The PDK used here is ASAP7 with modified .lib files: the timing, capacitance and power values were changed, while the .lef, .gds and wire RC files are unchanged. All results below are for the modified .lib, and differ from what the original PDK gives.

**config.mk**
```make
export PLATFORM = asap7
export DESIGN_NAME = serial_adder
export DESIGN_NICKNAME = d
export VERILOG_FILES = /design/src/rtl/arith_pkg.sv /design/src/rtl/full_adder_cell.sv /design/src/rtl/serial_adder.sv
export SDC_FILE = /design/constraint.sdc
export NUM_CORES = 1
export LEC_CHECK = 0
export BUFFER_PORTS_ARGS = -buffer_cell BUFx4_ASAP7_75t_R
export CORE_MARGIN = 0.75
export CORE_UTILIZATION = 45
export CORNER = TC
export CTS_BUF_LIST = BUFx4_ASAP7_75t_R BUFx8_ASAP7_75t_R
export CTS_CLUSTER_SIZE = 10
export DETAILED_ROUTE_END_ITERATION = 8
export PLACE_DENSITY = 0.67
export SYNTH_ARGS = -nofsm -noshare
export SYNTH_HDL_FRONTEND = slang
export SYNTH_SLANG_ARGS = --single-unit
export TC_NLDM_LIB_FILES = /design/modified/asap7sc7p5t_AO_RVT_TT_nldm_211120.lib /design/modified/asap7sc7p5t_INVBUF_RVT_TT_nldm_220122.lib /design/modified/asap7sc7p5t_OA_RVT_TT_nldm_211120.lib /design/modified/asap7sc7p5t_SIMPLE_RVT_TT_nldm_211120.lib /design/modified/asap7sc7p5t_SEQ_RVT_TT_nldm_220123.lib
export TNS_END_PERCENT = 30
```
**constraint.sdc**
```tcl
# times in ps, capacitances in fF
create_clock -name clk -period 230 [get_ports clk]
set_input_delay 34.5 -clock clk [delete_from_list [all_inputs] [get_ports clk]]
set_output_delay 34.5 -clock clk [all_outputs]
set_load 5 [all_outputs]
```
**src/rtl/arith_pkg.sv**
```systemverilog
// Shared arithmetic-library types: serial adder FSM states and counter sizing.
package arith_pkg;

   typedef enum logic [1:0] {
      IDLE = 2'd0,
      RUN  = 2'd1,
      DONE = 2'd2
   } serial_add_state_t;

   // Bit-counter width for a WIDTH-bit serial operation (CNT_W = $clog2(WIDTH)).
   function automatic int cnt_width(input int width);
      return $clog2(width);
   endfunction

endpackage

```
**src/rtl/full_adder_cell.sv**
```systemverilog
// Single-bit full adder used by the bit-serial datapath.
module full_adder_cell (
   input  logic a_i,
   input  logic b_i,
   input  logic c_i,
   output logic sum_o,
   output logic carry_o
);

   assign sum_o   = a_i ^ b_i ^ c_i;
   assign carry_o = (a_i & b_i) | (a_i & c_i) | (b_i & c_i);

endmodule

```
**src/rtl/serial_adder.sv**
```systemverilog
// Bit-serial adder: one full-adder cell, LSB first, parallel load and parallel result
// with a one-cycle done strobe.
module serial_adder
   import arith_pkg::*;
#(
   parameter int WIDTH = 8
) (
   input  logic             clk,
   input  logic             rst_n,
   input  logic             start,
   input  logic [WIDTH-1:0] a,
   input  logic [WIDTH-1:0] b,
   input  logic             cin,
   output logic             busy,
   output logic             done,
   output logic [WIDTH-1:0] sum,
   output logic             cout,
   output logic             ovf
);

   localparam int CNT_W = cnt_width(WIDTH);
   localparam logic [CNT_W-1:0] LAST_BIT = CNT_W'(WIDTH - 1);

   serial_add_state_t state_q;
   logic [WIDTH-1:0]  sa_q, sb_q, ss_q, sum_q;
   logic [WIDTH-1:0]  sa_d, sb_d, ss_d;
   logic [CNT_W-1:0]  cnt_q, cnt_d;
   logic              carry_q, busy_q, done_q, cout_q, ovf_q;
   logic              cell_sum_s, cell_carry_s;

   full_adder_cell u_cell (
      .a_i     (sa_q[0]),
      .b_i     (sb_q[0]),
      .c_i     (carry_q),
      .sum_o   (cell_sum_s),
      .carry_o (cell_carry_s)
   );

   always_comb begin
      sa_d  = sa_q >> 1;
      sb_d  = sb_q >> 1;
      ss_d  = {cell_sum_s, ss_q[WIDTH-1:1]};
      cnt_d = cnt_q + CNT_W'(1);
   end

   always_ff @(posedge clk) begin
      if (!rst_n) begin
         state_q <= IDLE;
         sa_q    <= '0;
         sb_q    <= '0;
         ss_q    <= '0;
         sum_q   <= '0;
         cnt_q   <= '0;
         carry_q <= 1'b0;
         busy_q  <= 1'b0;
         done_q  <= 1'b0;
         cout_q  <= 1'b0;
         ovf_q   <= 1'b0;
      end else begin
         case (state_q)
            IDLE, DONE: begin
               done_q <= 1'b0;
               if (start) begin
                  sa_q    <= a;
                  sb_q    <= b;
                  carry_q <= cin;
                  ss_q    <= '0;
                  cnt_q   <= '0;
                  busy_q  <= 1'b1;
                  state_q <= RUN;
               end else begin
                  busy_q  <= 1'b0;
                  state_q <= IDLE;
               end
            end
            RUN: begin
               sa_q    <= sa_d;
               sb_q    <= sb_d;
               ss_q    <= ss_d;
               carry_q <= cell_carry_s;
               cnt_q   <= cnt_d;
               // On the MSB cycle carry_q is the carry into the MSB, so ovf is its XOR with cout.
               if (cnt_q == LAST_BIT) begin
                  sum_q   <= ss_d;
                  cout_q  <= cell_carry_s;
                  ovf_q   <= carry_q ^ cell_carry_s;
                  busy_q  <= 1'b0;
                  done_q  <= 1'b1;
                  state_q <= DONE;
               end else begin
                  busy_q  <= 1'b1;
                  done_q  <= 1'b0;
                  state_q <= RUN;
               end
            end
            default: begin
               busy_q  <= 1'b0;
               done_q  <= 1'b0;
               state_q <= IDLE;
            end
         endcase
      end
   end

   assign busy = busy_q;
   assign done = done_q;
   assign sum  = sum_q;
   assign cout = cout_q;
   assign ovf  = ovf_q;

endmodule

```
**asap7_excerpts/config.mk**
```make
# From asap7/config.mk (excerpt)
# The design's config.mk overrides what is set with ?=.
export DONT_USE_CELLS          = *x1p*_ASAP7* *xp*_ASAP7*
export DONT_USE_CELLS          += SDF* ICG*
export PLACE_DENSITY ?= 0.60
export MIN_ROUTING_LAYER       ?= M2
export MIN_CLK_ROUTING_LAYER   ?= M4
export MAX_ROUTING_LAYER       ?= M7
```
**asap7_excerpts/tech.lef**
```lef
# From asap7/lef/asap7_tech_1x_201209.lef (excerpt)
LAYER M1
  TYPE ROUTING ;
  DIRECTION VERTICAL ;
  PITCH 0.036 ;
  WIDTH 0.018 ;
END M1
LAYER M2
  TYPE ROUTING ;
  DIRECTION HORIZONTAL ;
  WIDTH 0.018 ;
  PITCH 0.045 0.036 ;
END M2
LAYER M3
  TYPE ROUTING ;
  DIRECTION VERTICAL ;
  PITCH 0.036 ;
  WIDTH 0.018 ;
END M3
LAYER M4
  TYPE ROUTING ;
  DIRECTION HORIZONTAL ;
  PITCH 0.048 ;
  WIDTH 0.024 ;
END M4
LAYER M5
  TYPE ROUTING ;
  DIRECTION VERTICAL ;
  PITCH 0.048 ;
  WIDTH 0.024 ;
END M5
LAYER M6
  TYPE ROUTING ;
  DIRECTION HORIZONTAL ;
  PITCH 0.064 ;
  WIDTH 0.032 ;
END M6
LAYER M7
  TYPE ROUTING ;
  DIRECTION VERTICAL ;
  PITCH 0.064 ;
  WIDTH 0.032 ;
  TYPE ROUTING ;
  DIRECTION VERTICAL ;
END M7
# From asap7/lef/asap7sc7p5t_28_R_1x_220121a.lef (excerpt)
SITE asap7sc7p5t
  CLASS CORE ;
  SIZE 0.054 BY 0.270 ;
END asap7sc7p5t
```
**asap7_excerpts/setRC.tcl**
```tcl
# From asap7/setRC.tcl (excerpt)
# Resistance in kohm and capacitance in fF, per um of wire. Final timing uses extracted values instead.
set_layer_rc -layer M2 -resistance 4.62311E-02 -capacitance 1.84542E-01
set_layer_rc -layer M3 -resistance 3.63251E-02 -capacitance 1.53955E-01
set_layer_rc -layer M4 -resistance 2.03083E-02 -capacitance 1.89434E-01
set_layer_rc -layer M5 -resistance 1.93005E-02 -capacitance 1.71593E-01
set_layer_rc -layer M6 -resistance 1.18619E-02 -capacitance 1.76146E-01
set_layer_rc -layer M7 -resistance 1.25311E-02 -capacitance 1.47030E-01
set_wire_rc -signal -resistance 3.23151E-02 -capacitance 1.73323E-01
set_wire_rc -clock -resistance 5.13971E-02 -capacitance 1.44549E-01
```
**asap7_excerpts/modified/cells.lib**
```liberty
/* modified .lib: these are not the original PDK's values */
/* Excerpt of the modified library that the flow read. It holds, for a selection of cell families,
   the type with the most total area after synthesis of the first run. It also covers part of the
   worst setup path after synthesis of the first run. Delay tables are given for some arcs of that
   path, cut to the rows and columns near its slews and loads. Where several tables fit an arc's
   edges, the slowest sets its delay; tables that set no delay on this path are left out. Further
   tables are examples, with their first few index points only. Units and nominal conditions, the
   same in each file, are given once. Everything else is left out. */
/* /design/modified/asap7sc7p5t_AO_RVT_TT_nldm_211120.lib (modified) */
library (asap7sc7p5t_AO_RVT_TT_nldm_211120) {
  delay_model : table_lookup;
  capacitive_load_unit (1,ff);
  leakage_power_unit : "1pW";
  time_unit : "1ps";
  voltage_unit : "1V";
  nom_voltage : 0.7;
  lu_table_template (delay_template_7x7_x1) {
    variable_1 : input_net_transition;
    variable_2 : total_output_net_capacitance;
  }
  cell (AO32x1_ASAP7_75t_R) {
    area : 0.11664;
    leakage_power () {
      value : 64.2319;
    }
    pin (Y) {
      direction : output;
      function : "(A1 * A2 * A3) + (B1 * B2)";
      timing () {
        related_pin : "A1";
        timing_sense : positive_unate;
        timing_type : combinational;
        cell_rise (delay_template_7x7_x1) {
          index_1 ("5, 10, 20");
          index_2 ("0.72, 1.44, 2.88");
          values ( \
            "22.7956, 26.5763, 33.2004", \
            "24.1278, 27.9638, 34.5854", \
            "27.2884, 31.1142, 37.7354" \
          );
        }
      }
    }
    pin (A1) {
      direction : input;
      capacitance : 0.351679;
    }
    pin (A2) {
      direction : input;
      capacitance : 0.29181;
    }
    pin (A3) {
      direction : input;
      capacitance : 0.325729;
    }
    pin (B1) {
      direction : input;
      capacitance : 0.310136;
    }
    pin (B2) {
      direction : input;
      capacitance : 0.280793;
    }
  }
}
/* /design/modified/asap7sc7p5t_INVBUF_RVT_TT_nldm_220122.lib (modified) */
library (asap7sc7p5t_INVBUF_RVT_TT_nldm_211120) {
  lu_table_template (delay_template_7x7_x1) {
    variable_1 : input_net_transition;
    variable_2 : total_output_net_capacitance;
  }
  power_lut_template (power_template_7x7_x1) {
    variable_1 : input_transition_time;
    variable_2 : total_output_net_capacitance;
  }
  cell (BUFx2_ASAP7_75t_R) {
    area : 0.0729;
    leakage_power () {
      value : 69.5773;
    }
    pin (Y) {
      direction : output;
      function : "A";
    }
    pin (A) {
      direction : input;
      capacitance : 0.384681;
    }
  }
  cell (BUFx6f_ASAP7_75t_R) {
    area : 0.1458;
    pin (Y) {
      direction : output;
      function : "A";
      timing () {
        related_pin : "A";
        timing_sense : positive_unate;
        timing_type : combinational;
        cell_fall (delay_template_7x7_x1) {
          index_1 ("10, 20, 40");
          index_2 ("2.88, 5.76, 11.52");
          values ( \
            "10.6115, 11.9617, 14.2222", \
            "12.7562, 14.0873, 16.348", \
            "16.3642, 17.7614, 20.1006" \
          );
        }
      }
    }
    pin (A) {
      direction : input;
      capacitance : 0.866066;
    }
  }
  cell (INVx1_ASAP7_75t_R) {
    area : 0.04374;
    leakage_power () {
      value : 19.4403;
    }
    pin (Y) {
      direction : output;
      function : "!A";
      timing () {
        related_pin : "A";
        timing_sense : negative_unate;
        timing_type : combinational;
        cell_rise (delay_template_7x7_x1) {
          index_1 ("20, 40");
          index_2 ("1.44, 2.88");
          values ( \
            "10.0773, 13.9686", \
            "13.6611, 18.6358" \
          );
        }
      }
      internal_power () {
        related_pin : "A";
        rise_power (power_template_7x7_x1) {
          index_1 ("5, 10, 20");
          index_2 ("0.72, 1.44");
          values ( \
            "0.138597, 0.142223", \
            "0.13251, 0.135931", \
            "0.130376, 0.132539" \
          );
        }
      }
    }
    pin (A) {
      direction : input;
      capacitance : 0.595131;
    }
  }
}
/* /design/modified/asap7sc7p5t_OA_RVT_TT_nldm_211120.lib (modified) */
library (asap7sc7p5t_OA_RVT_TT_nldm_211120) {
  lu_table_template (delay_template_7x7_x1) {
    variable_1 : input_net_transition;
    variable_2 : total_output_net_capacitance;
  }
  power_lut_template (power_template_7x7_x1) {
    variable_1 : input_transition_time;
    variable_2 : total_output_net_capacitance;
  }
  cell (OA211x2_ASAP7_75t_R) {
    area : 0.11664;
    leakage_power () {
      value : 72.8852;
    }
    pin (Y) {
      direction : output;
      function : "(A1 * B * C) + (A2 * B * C)";
      timing () {
        related_pin : "B";
        timing_sense : positive_unate;
        timing_type : combinational;
        when : "(A1 * A2 * C)";
        cell_fall (delay_template_7x7_x1) {
          index_1 ("10, 20, 40");
          index_2 ("1.44, 2.88");
          values ( \
            "35.362, 39.243", \
            "38.5304, 42.3926", \
            "45.8187, 49.6299" \
          );
        }
      }
      internal_power () {
        related_pin : "C";
        when : "(!A1 * A2 * B)";
        rise_power (power_template_7x7_x1) {
          index_1 ("5, 10");
          index_2 ("1.44, 2.88");
          values ( \
            "0.273676, 0.282666", \
            "0.27081, 0.280002" \
          );
        }
      }
    }
    pin (A1) {
      direction : input;
      capacitance : 0.405116;
    }
    pin (A2) {
      direction : input;
      capacitance : 0.429034;
    }
    pin (B) {
      direction : input;
      capacitance : 0.326864;
    }
    pin (C) {
      direction : input;
      capacitance : 0.335697;
    }
  }
}
/* /design/modified/asap7sc7p5t_SIMPLE_RVT_TT_nldm_211120.lib (modified) */
library (asap7sc7p5t_SIMPLE_RVT_TT_nldm_211120) {
  lu_table_template (delay_template_7x7_x1) {
    variable_1 : input_net_transition;
    variable_2 : total_output_net_capacitance;
  }
  cell (AND3x1_ASAP7_75t_R) {
    area : 0.08748;
    leakage_power () {
      value : 67.5092;
    }
    pin (Y) {
      direction : output;
      function : "(A * B * C)";
      timing () {
        related_pin : "A";
        timing_sense : positive_unate;
        timing_type : combinational;
        cell_rise (delay_template_7x7_x1) {
          index_1 ("5, 10, 20");
          index_2 ("0.72, 1.44");
          values ( \
            "22.3413, 26.1993", \
            "23.663, 27.5693", \
            "26.5864, 30.3804" \
          );
        }
      }
    }
    pin (A) {
      direction : input;
      capacitance : 0.442316;
    }
    pin (B) {
      direction : input;
      capacitance : 0.414761;
    }
    pin (C) {
      direction : input;
      capacitance : 0.414217;
    }
  }
  cell (FAx1_ASAP7_75t_R) {
    area : 0.20412;
    leakage_power () {
      value : 140.045;
    }
    pin (CON) {
      direction : output;
      function : "(!A * !B) + (!A * !CI) + (!B * !CI)";
      timing () {
        related_pin : "A";
        timing_sense : negative_unate;
        timing_type : combinational;
        when : "(!B * CI)";
        cell_fall (delay_template_7x7_x1) {
          index_1 ("5, 10, 20, 40");
          index_2 ("0.72, 1.44");
          values ( \
            "16.8008, 21.6037", \
            "18.4462, 23.2537", \
            "21.332, 26.1358", \
            "25.9903, 31.3498" \
          );
        }
      }
    }
    pin (SN) {
      direction : output;
      function : "(A * B * !CI) + (A * !B * CI) + (!A * B * CI) + (!A * !B * !CI)";
    }
    pin (A) {
      direction : input;
      capacitance : 1.55292;
    }
    pin (B) {
      direction : input;
      capacitance : 1.6972;
    }
    pin (CI) {
      direction : input;
      capacitance : 1.27029;
    }
  }
  cell (NAND2x1_ASAP7_75t_R) {
    area : 0.08748;
    leakage_power () {
      value : 32.8448;
    }
    pin (Y) {
      direction : output;
      function : "(!A) + (!B)";
      timing () {
        related_pin : "A";
        timing_sense : negative_unate;
        timing_type : combinational;
        cell_rise (delay_template_7x7_x1) {
          index_1 ("5, 10, 20");
          index_2 ("0.72, 1.44, 2.88");
          values ( \
            "6.53757, 8.40502, 12.0474", \
            "7.61827, 9.54702, 13.1772", \
            "9.92294, 11.8153, 15.4905" \
          );
        }
      }
    }
    pin (A) {
      direction : input;
      capacitance : 0.881263;
    }
    pin (B) {
      direction : input;
      capacitance : 0.881395;
    }
  }
  cell (OR4x1_ASAP7_75t_R) {
    area : 0.10206;
    leakage_power () {
      value : 63.0671;
    }
    pin (Y) {
      direction : output;
      function : "(A) + (B) + (C) + (D)";
      timing () {
        related_pin : "C";
        timing_sense : positive_unate;
        timing_type : combinational;
        cell_fall (delay_template_7x7_x1) {
          index_1 ("5, 10, 20");
          index_2 ("0.72, 1.44");
          values ( \
            "39.2107, 43.6403", \
            "40.3541, 44.7912", \
            "42.5576, 47.0113" \
          );
        }
      }
    }
    pin (A) {
      direction : input;
      capacitance : 0.536558;
    }
    pin (B) {
      direction : input;
      capacitance : 0.496669;
    }
    pin (C) {
      direction : input;
      capacitance : 0.492999;
    }
    pin (D) {
      direction : input;
      capacitance : 0.510509;
    }
  }
  cell (XOR2x2_ASAP7_75t_R) {
    area : 0.16038;
    leakage_power () {
      value : 162.721;
    }
    pin (Y) {
      direction : output;
      function : "(A * !B) + (!A * B)";
      timing () {
        related_pin : "A";
        timing_sense : positive_unate;
        timing_type : combinational;
        when : "!B";
        cell_rise (delay_template_7x7_x1) {
          index_1 ("5, 10");
          index_2 ("1.44, 2.88");
          values ( \
            "16.5741, 19.385", \
            "17.442, 20.251" \
          );
        }
      }
    }
    pin (A) {
      direction : input;
      capacitance : 0.73667;
    }
    pin (B) {
      direction : input;
      capacitance : 0.777625;
    }
  }
}
/* /design/modified/asap7sc7p5t_SEQ_RVT_TT_nldm_220123.lib (modified) */
library (asap7sc7p5t_SEQ_RVT_TT_nldm_220123) {
  lu_table_template (delay_template_7x7) {
    variable_1 : input_net_transition;
    variable_2 : total_output_net_capacitance;
  }
  power_lut_template (passive_power_template_7x1) {
    variable_1 : input_transition_time;
  }
  cell (DFFHQNx1_ASAP7_75t_R) {
    area : 0.2916;
    leakage_power () {
      value : 85.0027;
    }
    pin (QN) {
      direction : output;
      function : "IQN";
      timing () {
        related_pin : "CLK";
        timing_sense : non_unate;
        timing_type : rising_edge;
        cell_fall (delay_template_7x7) {
          index_1 ("5, 10");
          index_2 ("0.72, 1.44");
          values ( \
            "38.587, 43.0347", \
            "40.065, 44.5115" \
          );
        }
      }
    }
    pin (CLK) {
      direction : input;
      capacitance : 0.356052;
      internal_power () {
        when : "(!D * !QN)";
        fall_power (passive_power_template_7x1) {
          index_1 ("5, 10");
          values ( \
            "0.860756, 0.855608" \
          );
        }
      }
    }
    pin (D) {
      direction : input;
      capacitance : 0.419117;
    }
    ff (IQN,IQNN) {
      clocked_on : "CLK";
      next_state : "!D";
    }
  }
}
```
(results with the modified .lib)
# --- Cells and area after synthesis of the first run, for the excerpt's cell types ---
synth_cell_usage:
  columns: ["cell", "count", "total_area_um2"]
  rows:
  - ["DFFHQNx1", 40, 11.664]
  - ["OA211x2", 36, 4.199]
  - ["INVx1", 42, 1.837]
  - ["AO32x1", 15, 1.750]
  - ["BUFx2", 19, 1.385]
  - ["BUFx6f", 9, 1.312]
  - ["AND3x1", 12, 1.050]
  - ["OR4x1", 8, 0.816]
  - ["FAx1", 1, 0.204]
  - ["NAND2x1", 2, 0.175]
  - ["XOR2x2", 1, 0.160]
  - ["types not in the excerpt (11)", 44, 4.564]
  - ["all cells", 229, 29.116]

# --- Worst setup path after synthesis of the first run, arc by arc ---
# OpenSTA, ideal clock, no wires.
synth_path_start:
  path_kind: "reg-to-reg"
  launch_clk_at_ps: 0.0
synth_arcs:
  columns: ["cell", "arc", "edge_in_out", "input_slew_ps", "fanout", "output_load_fF", "cell_delay_ps", "t_out_ps"]
  rows:
  - ["DFFHQNx1", "CLK->QN", "rise->fall", 0.0, 2, 1.33, 40.9, 40.9]
  - ["INVx1", "A->Y", "fall->rise", 20.4, 2, 1.88, 11.3, 52.2]
  - ["FAx1", "A->CON", "rise->fall", 14.1, 2, 1.37, 23.9, 76.2]
  - ["FAx1", "CON->SN", "fall->rise", 34.9, 1, 0.60, 22.2, 98.4]
  - ["INVx1", "A->Y", "rise->fall", 37.4, 2, 0.90, 9.2, 107.6]
  - ["OR4x1", "C->Y", "fall->fall", 9.9, 1, 0.32, 37.9, 145.4]
  - ["OA211x2", "B->Y", "fall->fall", 12.2, 1, 0.87, 34.5, 180.0]
  - ["BUFx6f", "A->Y", "fall->fall", 13.1, 1, 0.42, 10.1, 190.1]
synth_capture:
  t_arrival_ps: 190.1
  t_required_ps: 226.4
  setup_slack_ps: 36.3

(results with the modified .lib)
==> impl_results.rst, run 1 <==
.. list-table::
   :header-rows: 1

   * - Metric
     - Value
   * - Net count of the finished layout
     - 262
   * - Via count of the first global-routing pass
     - 1,929
   * - Detailed-route wire length
     - 513 microns
   * - Cts bufs inserted
     - 5
   * - Arrival time worst endpoint
     - 223 ps
   * - CP Launch Type
     - register
   * - Storage element area
     - 11.66 sq um
   * - Tightest slew margin relative to the limit
     - 75.47%
   * - Cell Area, Synth
     - around 29 sq um
   * - Kind of critical path
     - register to register
   * - Area of the die
     - 91.07 sq um
   * - GRT Resource Usage Total
     - 7.147%
   * - Max_cap viols
     - 0
   * - Endpoints failing setup
     - 0
   * - Number of instances on the worst hold path
     - 2
   * - Remaining global-route overflow
     - 0
   * - Placeable core area
     - 62.58 sq um
   * - Register area share after synthesis
     - 40.06%
   * - Slew of the pin with the lowest slew margin
     - slightly below 80 ps
   * - FILL cells
     - 354
   * - Count of routing violations after the opening detailed-route iteration
     - 60
   * - Crit path time final
     - 196.2 ps
   * - Main synth FF type
     - DFFHQNx1_ASAP7_75t_R
   * - Final max-slew violation count
     - 0
   * - Routed wire length on M4
     - 48 microns
   * - Cell with the largest stage delay on the worst path
     - DFFHQNx1_ASAP7_75t_R
   * - Std cell rows
     - 29
   * - Number of I/O pins
     - 32
   * - End-of-flow core utilization
     - 51.79%
   * - Cell area power density
     - 16,260 nW/um^2
   * - Residual DRC
     - 0
   * - Area taken by multi-input logic gates
     - 12.45 sq um
   * - Routed via count
     - 2,082
   * - RSZ-0062 raised after global routing
     - false
   * - Area growth from synthesis to layout
     - 11.32%
   * - Syn_area_per_cell
     - ~0.13 sq um
   * - Critical Path Fanout Max
     - 9
   * - Hold Fails Final Rpt
     - 0
   * - Worst clock skew
     - between 1.5 and 2 ps
   * - Run status
     - completed
   * - Count of instances resized after the clock tree is built
     - 0
   * - Family with the most delay on the worst path
     - simple AND/OR/NAND/NOR gates
   * - Largest stage delay on the critical path
     - around 54 ps
   * - Element type at the critical path end
     - register
   * - Number of buffers added for setup after CTS
     - 0
   * - Warning count from the yosys run
     - 1
   * - Summed negative setup slack over all endpoints
     - 0 ps
   * - Wire length of the first global-routing pass
     - 816 microns
   * - Vias/cell
     - 6.940
   * - Antenna cells
     - 0
   * - Post-synthesis cell type count
     - 22
   * - Clock tree from TritonCTS
     - done
   * - Placed insts
     - between 200 and 300
   * - Initial Util
     - between 40% and 50%
   * - FF+latch count, synth
     - 40
   * - Port-buffer cells
     - 31
   * - FF-to-FF setup slack
     - 34 ps
   * - Routed length per placed instance
     - 1.710 microns
   * - CTS Root Cell
     - BUFx4_ASAP7_75t_R
   * - Sinks on the clock net
     - 40
   * - Height of the die
     - 9.543 microns
   * - Fmax
     - 5096 MHz
   * - M2 wire length
     - 215 microns
   * - Critical-path cell list
     - OR3x1, BUFx3, OR4x1, OA211x2
   * - Syn Inst Count
     - approximately 230
   * - Post-Layout Inst Area
     - between 30 and 40 sq um
   * - HPWL after DPL
     - 312.8 microns
   * - FFs w/ async S/R, synth
     - 0%
   * - Clock latency reported for the late side of the worst-skew pair
     - 31 ps
   * - Final standard cell count with taps included and fillers excluded
     - 300
   * - Min-Delay Endpoint
     - ss_q[2]
   * - Peak supply drop
     - ~0.0036 V
   * - Pin count of the biggest net entering global routing
     - 42
   * - Hold_sp
     - rst_n
   * - Highest metal layer with signal wires
     - M5
   * - M3 Wirelength
     - between 200 and 250 microns
   * - Count of H-tree levels built during CTS
     - 2
   * - Reg-to-Reg Start
     - cnt_q[0]
   * - Post-CTS Hold Fix Bufs
     - 0
   * - Pre-antenna DRT Iters
     - 4
   * - Required time of the worst setup path
     - 256 ps
   * - Critical R2R Capture
     - sum[3]
   * - Die X-Extent
     - 9.543 microns
   * - Final antenna-violating net count
     - 0
   * - Instance area after placement
     - 31.48 sq um
   * - Path category of the worst min-delay check
     - input pin to register
   * - Worst Path Buf+Inv
     - 1
   * - Layout cell share with drive strength beyond 1
     - 47.52%
   * - Static Leakage
     - 14.83 nW
   * - Crit share post-route
     - 85.32%
   * - Worst R2R Path Depth
     - 4
   * - Clock buffer depth
     - 2
   * - Placer's final routability congestion estimate
     - 0.5209
   * - Mapped Nets
     - 250
   * - CTS clk-pin slew, worst paths
     - approximately 13 ps
cell usage after synthesis, types with 2 or more instances:
library cell / n / area share (%)
INVx1_ASAP7_75t_R: 42 / 6.3
DFFHQNx1_ASAP7_75t_R: 40 / 40
OA211x2_ASAP7_75t_R: 36 / 14
OA21x2_ASAP7_75t_R: 26 / 9.1
BUFx2_ASAP7_75t_R: 19 / 4.8
AO32x1_ASAP7_75t_R: 15 / 6.0
AND3x1_ASAP7_75t_R: 12 / 3.6
BUFx6f_ASAP7_75t_R: 9 / 4.5
OR4x1_ASAP7_75t_R: 8 / 2.8
BUFx3_ASAP7_75t_R: 4 / 1.2
AND2x2_ASAP7_75t_R: 3 / 0.90
AND4x1_ASAP7_75t_R: 2 / 0.70
AND5x1_ASAP7_75t_R: 2 / 0.80
NAND2x1_ASAP7_75t_R: 2 / 0.60
OR4x2_ASAP7_75t_R: 2 / 0.80
worst reg2reg max path: stages (launching register included):
cell	delay [ps]
DFFHQNx1_ASAP7_75t_R	54
OR3x1_ASAP7_75t_R	45
BUFx3_ASAP7_75t_R	18
OR4x1_ASAP7_75t_R	40
OA211x2_ASAP7_75t_R	34
state kept, by name, indices dropped and copies added (netlist names):
signal and flops:
cout 1, sa_q 8, done 1, sum 8, cnt_q 3, state_q 2, carry_q 1, sb_q 8
ss_q 7, ovf 1
placed cells by master (no fill, tap or decap), drive strengths merged:
master / synthesis / final
OA211: 36 / 36
BUF: 33 / 45
AND4: 2 / 2
OR4: 10 / 10
INV: 42 / 43
DFFHQN: 40 / 40
OA31: 1 / 1
OR3: 1 / 1
FA: 1 / 1
OAI21: 1 / 1
AND5: 2 / 2
AO21: 1 / 1
AO32: 15 / 15
AND3: 12 / 12
XOR2: 1 / 1
OA21: 26 / 26
NAND2: 2 / 2
AND2: 3 / 3
routing by layer:
| layer | global-route usage, % | up-vias |
|---|---|---|
| M7 | 0 | - |
| M6 | 0 | 0 |
| M5 | 2.452 | 0 |
| M4 | 2.849 | 27 |
| M3 | 13.22 | 132 |
| M2 | 16.46 | 1099 |
| M1 | - | 824 |
cell type report:
cell class | count | area share [%]
inverters | 42 | 5.668
repair buffers | 38 | 11.83
clock inverters | 1 | 0.2249
clock buffers | 7 | 2.654
multi-input cells | 114 | 38.42
well taps | 58 | 5.218
flip-flops and latches | 40 | 35.99
worst max path at each step:
| stage | cells after the start | slack, ps | end | startpoint |
|---|---|---|---|---|
| 2_1_floorplan | 6 | 36 | sum[7] | carry_q |
| 6_report | 4 | 34 | sum[3] | cnt_q[0] |
| 5_1_grt | 5 | 29 | sum[7] | carry_q |
| 4_1_cts | 4 | 34 | sum[6] | cnt_q[0] |
| 3_3_place_gp | 3 | 36 | sum[6] | state_q[1] |
| 3_5_place_dp | 3 | 34 | sum[6] | state_q[1] |
where the power goes:
part | leakage (nW) | switching [W] | internal [W] | total [W]
clock | 0.577 | 0.0000552 | 0.0000809 | 0.000136
sequential | 3.28 | 0.00000289 | 0.000327 | 0.000330
combinational | 11.0 | 0.0000240 | 0.0000372 | 0.0000612
cells by family after synthesis:
| kind of cell | synth area share (%) |
|---|---|
| buffers and inverters | 17.18 |
| AND/OR/NAND/NOR | 10.52 |
| adder cells (fa/ha/maj) | 0.7011 |
| AO/OA/AOI/OAI | 31.00 |
| flip-flops | 40.06 |
| XOR/XNOR | 0.5508 |
stage by stage:
stage / total power, W / hold slack (ps) / setup slack (ps)
after floorplan: 0.0003860 / 53.90 / 36.31
after global placement: 0.0003989 / 63.26 / 35.89
after detailed placement: 0.0003988 / 63.11 / 34.06
after CTS: 0.0005288 / 38.26 / 34.07
after global routing: 0.0005376 / 38.70 / 28.89
final: 0.0005271 / 37.71 / 33.77
Power figures use the tool's default switching activity.
==> run 2: changes to the inputs <==
--- a/config.mk
+++ b/config.mk
@@ -7,12 +7,12 @@
 export LEC_CHECK = 0
 export BUFFER_PORTS_ARGS = -buffer_cell BUFx4_ASAP7_75t_R
 export CORE_MARGIN = 0.75
-export CORE_UTILIZATION = 45
+export CORE_UTILIZATION = 59
 export CORNER = TC
 export CTS_BUF_LIST = BUFx4_ASAP7_75t_R BUFx8_ASAP7_75t_R
 export CTS_CLUSTER_SIZE = 10
 export DETAILED_ROUTE_END_ITERATION = 8
-export PLACE_DENSITY = 0.67
+export PLACE_DENSITY = 0.83
 export SYNTH_ARGS = -nofsm -noshare
 export SYNTH_HDL_FRONTEND = slang
 export SYNTH_SLANG_ARGS = --single-unit
(results with the modified .lib)
==> impl_results.rst, run 2 (synthesis gave the netlist of run 1 again) <==
.. list-table::
   :header-rows: 1

   * - Metric
     - Value
   * - Family with the most delay on the worst path
     - simple AND/OR/NAND/NOR gates
   * - Run status
     - completed
   * - Layout cell share with drive strength beyond 1
     - 47.30%
   * - GRT Resource Usage Total
     - 8.756%
   * - Vias/cell
     - between 7 and 8
   * - Number of I/O pins
     - 32
   * - Sinks on the clock net
     - 40
   * - Count of H-tree levels built during CTS
     - 2
   * - Crit share post-route
     - 85.94%
   * - Net count of the finished layout
     - about 260
   * - Count of routing violations after the opening detailed-route iteration
     - 32
   * - Tightest slew margin relative to the limit
     - 73.85%
   * - Std cell rows
     - 25
   * - Arrival time worst endpoint
     - between 200 and 250 ps
   * - Hold Fails Final Rpt
     - 0
   * - Static Leakage
     - 14.75 nW
   * - Cell with the largest stage delay on the worst path
     - DFFHQNx1_ASAP7_75t_R
   * - Remaining global-route overflow
     - 0
   * - Path category of the worst min-delay check
     - input pin to register
   * - Placeable core area
     - 47.02 sq um
   * - Top library cells by usage in the layout, fill and taps aside
     - 42 x INVx1_ASAP7_75t_R, 40 x DFFHQNx1_ASAP7_75t_R, 36 x OA211x2_ASAP7_75t_R, 36 x BUFx4_ASAP7_75t_R, 26 x OA21x2_ASAP7_75t_R
   * - CTS clk-pin slew, worst paths
     - 12 ps
   * - Port-buffer cells
     - 31
   * - Largest stage delay on the critical path
     - about 55 ps
   * - Worst R2R Path Depth
     - 4
   * - Fmax
     - 5059 MHz
   * - Pre-antenna DRT Iters
     - 4
   * - Cts bufs inserted
     - 5
   * - Peak supply drop
     - 0.003357 V
   * - Via count of the first global-routing pass
     - 1,920
   * - Post-CTS Hold Fix Bufs
     - 0
   * - Max_cap viols
     - 0
   * - Kind of critical path
     - register to register
   * - FILL cells
     - 249
   * - Critical-path cell list
     - OR3x1, BUFx3, OR4x1, OA211x2
   * - Height of the die
     - between 8 and 9 microns
   * - Detailed-route wire length
     - 478 microns
   * - RSZ-0062 raised after global routing
     - false
   * - Number of gates on the worst path with buffers counted
     - 4
   * - Antenna cells
     - 0
   * - Minimum setup slack after placement
     - between 30 and 40 ps
   * - Routed via count
     - 2,052
   * - Clock latency reported for the late side of the worst-skew pair
     - 30 ps
   * - Number of buffers added for setup after CTS
     - 0
   * - Number of instances on the worst hold path
     - 2
   * - Wire length of the first global-routing pass
     - 795 microns
   * - Summed negative setup slack over all endpoints
     - 0 ps
   * - Routed length per placed instance
     - 1.643 microns
   * - Placed insts
     - 284
   * - Residual DRC
     - 0
   * - Slew of the pin with the lowest slew margin
     - 83.68 ps
   * - Required time of the worst setup path
     - ~260 ps
   * - Count of instances resized after the clock tree is built
     - 0
   * - Crit path time final
     - around 200 ps
   * - M2 wire length
     - 189 microns
   * - Endpoints failing setup
     - 0
   * - Commonest non-fill, non-tap cell in the layout
     - INVx1_ASAP7_75t_R
   * - Area of the die
     - 72.66 sq um
   * - Pin count of the biggest net entering global routing
     - 42
   * - Final max-slew violation count
     - 0
   * - CTS Root Cell
     - BUFx4_ASAP7_75t_R
   * - Hold_ws
     - ~36 ps
   * - Worst clock skew
     - 1.427 ps
   * - Cell area power density
     - 16,240 nW/um^2
   * - Worst Path Buf+Inv
     - 1
   * - M3 Wirelength
     - approximately 230 microns
   * - Post-layout worst setup margin
     - 32.34 ps
   * - End-of-flow core utilization
     - 68.16%
   * - Initial Util
     - 61.92%
   * - Die X-Extent
     - 8.524 microns
   * - Critical Path Fanout Max
     - 9
   * - Clock tree from TritonCTS
     - done
   * - Clock buffer depth
     - 2
   * - Final standard cell count with taps included and fillers excluded
     - about 290
   * - Element type at the critical path end
     - register
   * - Area growth from synthesis to layout
     - 10.07%
   * - Placer's final routability congestion estimate
     - 0.5089
   * - Routed wire length on M4
     - 42 microns
   * - HPWL after DPL
     - 305.9 microns
   * - Final antenna-violating net count
     - 0
   * - CP Launch Type
     - register
-- run 2: cell types whose count changed in the layout (fill, tap and decap cells not counted) --
cell | before | now
BUFx3_ASAP7_75t_R | 6 | 7
BUFx6f_ASAP7_75t_R | 1 | 0
INVx3_ASAP7_75t_R | 1 | 0
-- run 2: cell type report --
class,instances,area [sq um],share of cell area (%)
timing repair buffer,38,3.776,11.78
inverter,42,1.837,5.732
tap,50,1.458,4.550
sequential,40,11.66,36.40
multi-input combinational,114,12.45,38.85
clock buffer,7,0.8602,2.684
-- run 2: worst paths after layout --
path	startpoint	to	slack (ps)
max	cnt_q[0]	sum[5]	32
min	rst_n	ss_q[1]	36
max reg2reg	cnt_q[0]	sum[5]	32
min reg2reg	sum[1]	sum[1]	64
-- run 2: where the power goes --
group,internal (W),switching (W)
clock,0.0000790,0.0000511
combinational,0.0000366,0.0000231
sequential,0.000327,0.00000336
total,0.000443,0.0000776
-- run 2: routing by layer --
metal / GRT usage, % / up-vias / share of wire (%)
M1: - / 822 / -
M2: 20.21 / 1074 / 40
M3: 16.78 / 130 / 48
M4: 2.901 / 26 / 8.8
M5: 2.735 / 0 / 3.1
M6: 0 / 0 / 0
M7: 0 / - / 0
-- run 2: metrics by stage --
| step | power [W] | area (sq um) |
|---|---|---|
| floorplan | 0.0003860 | 29.12 |
| global placement | 0.0003976 | 31.19 |
| detailed placement | 0.0003979 | 31.19 |
| CTS | 0.0005214 | 32.05 |
| global route | 0.0005306 | 32.05 |
| finish | 0.0005205 | 32.05 |
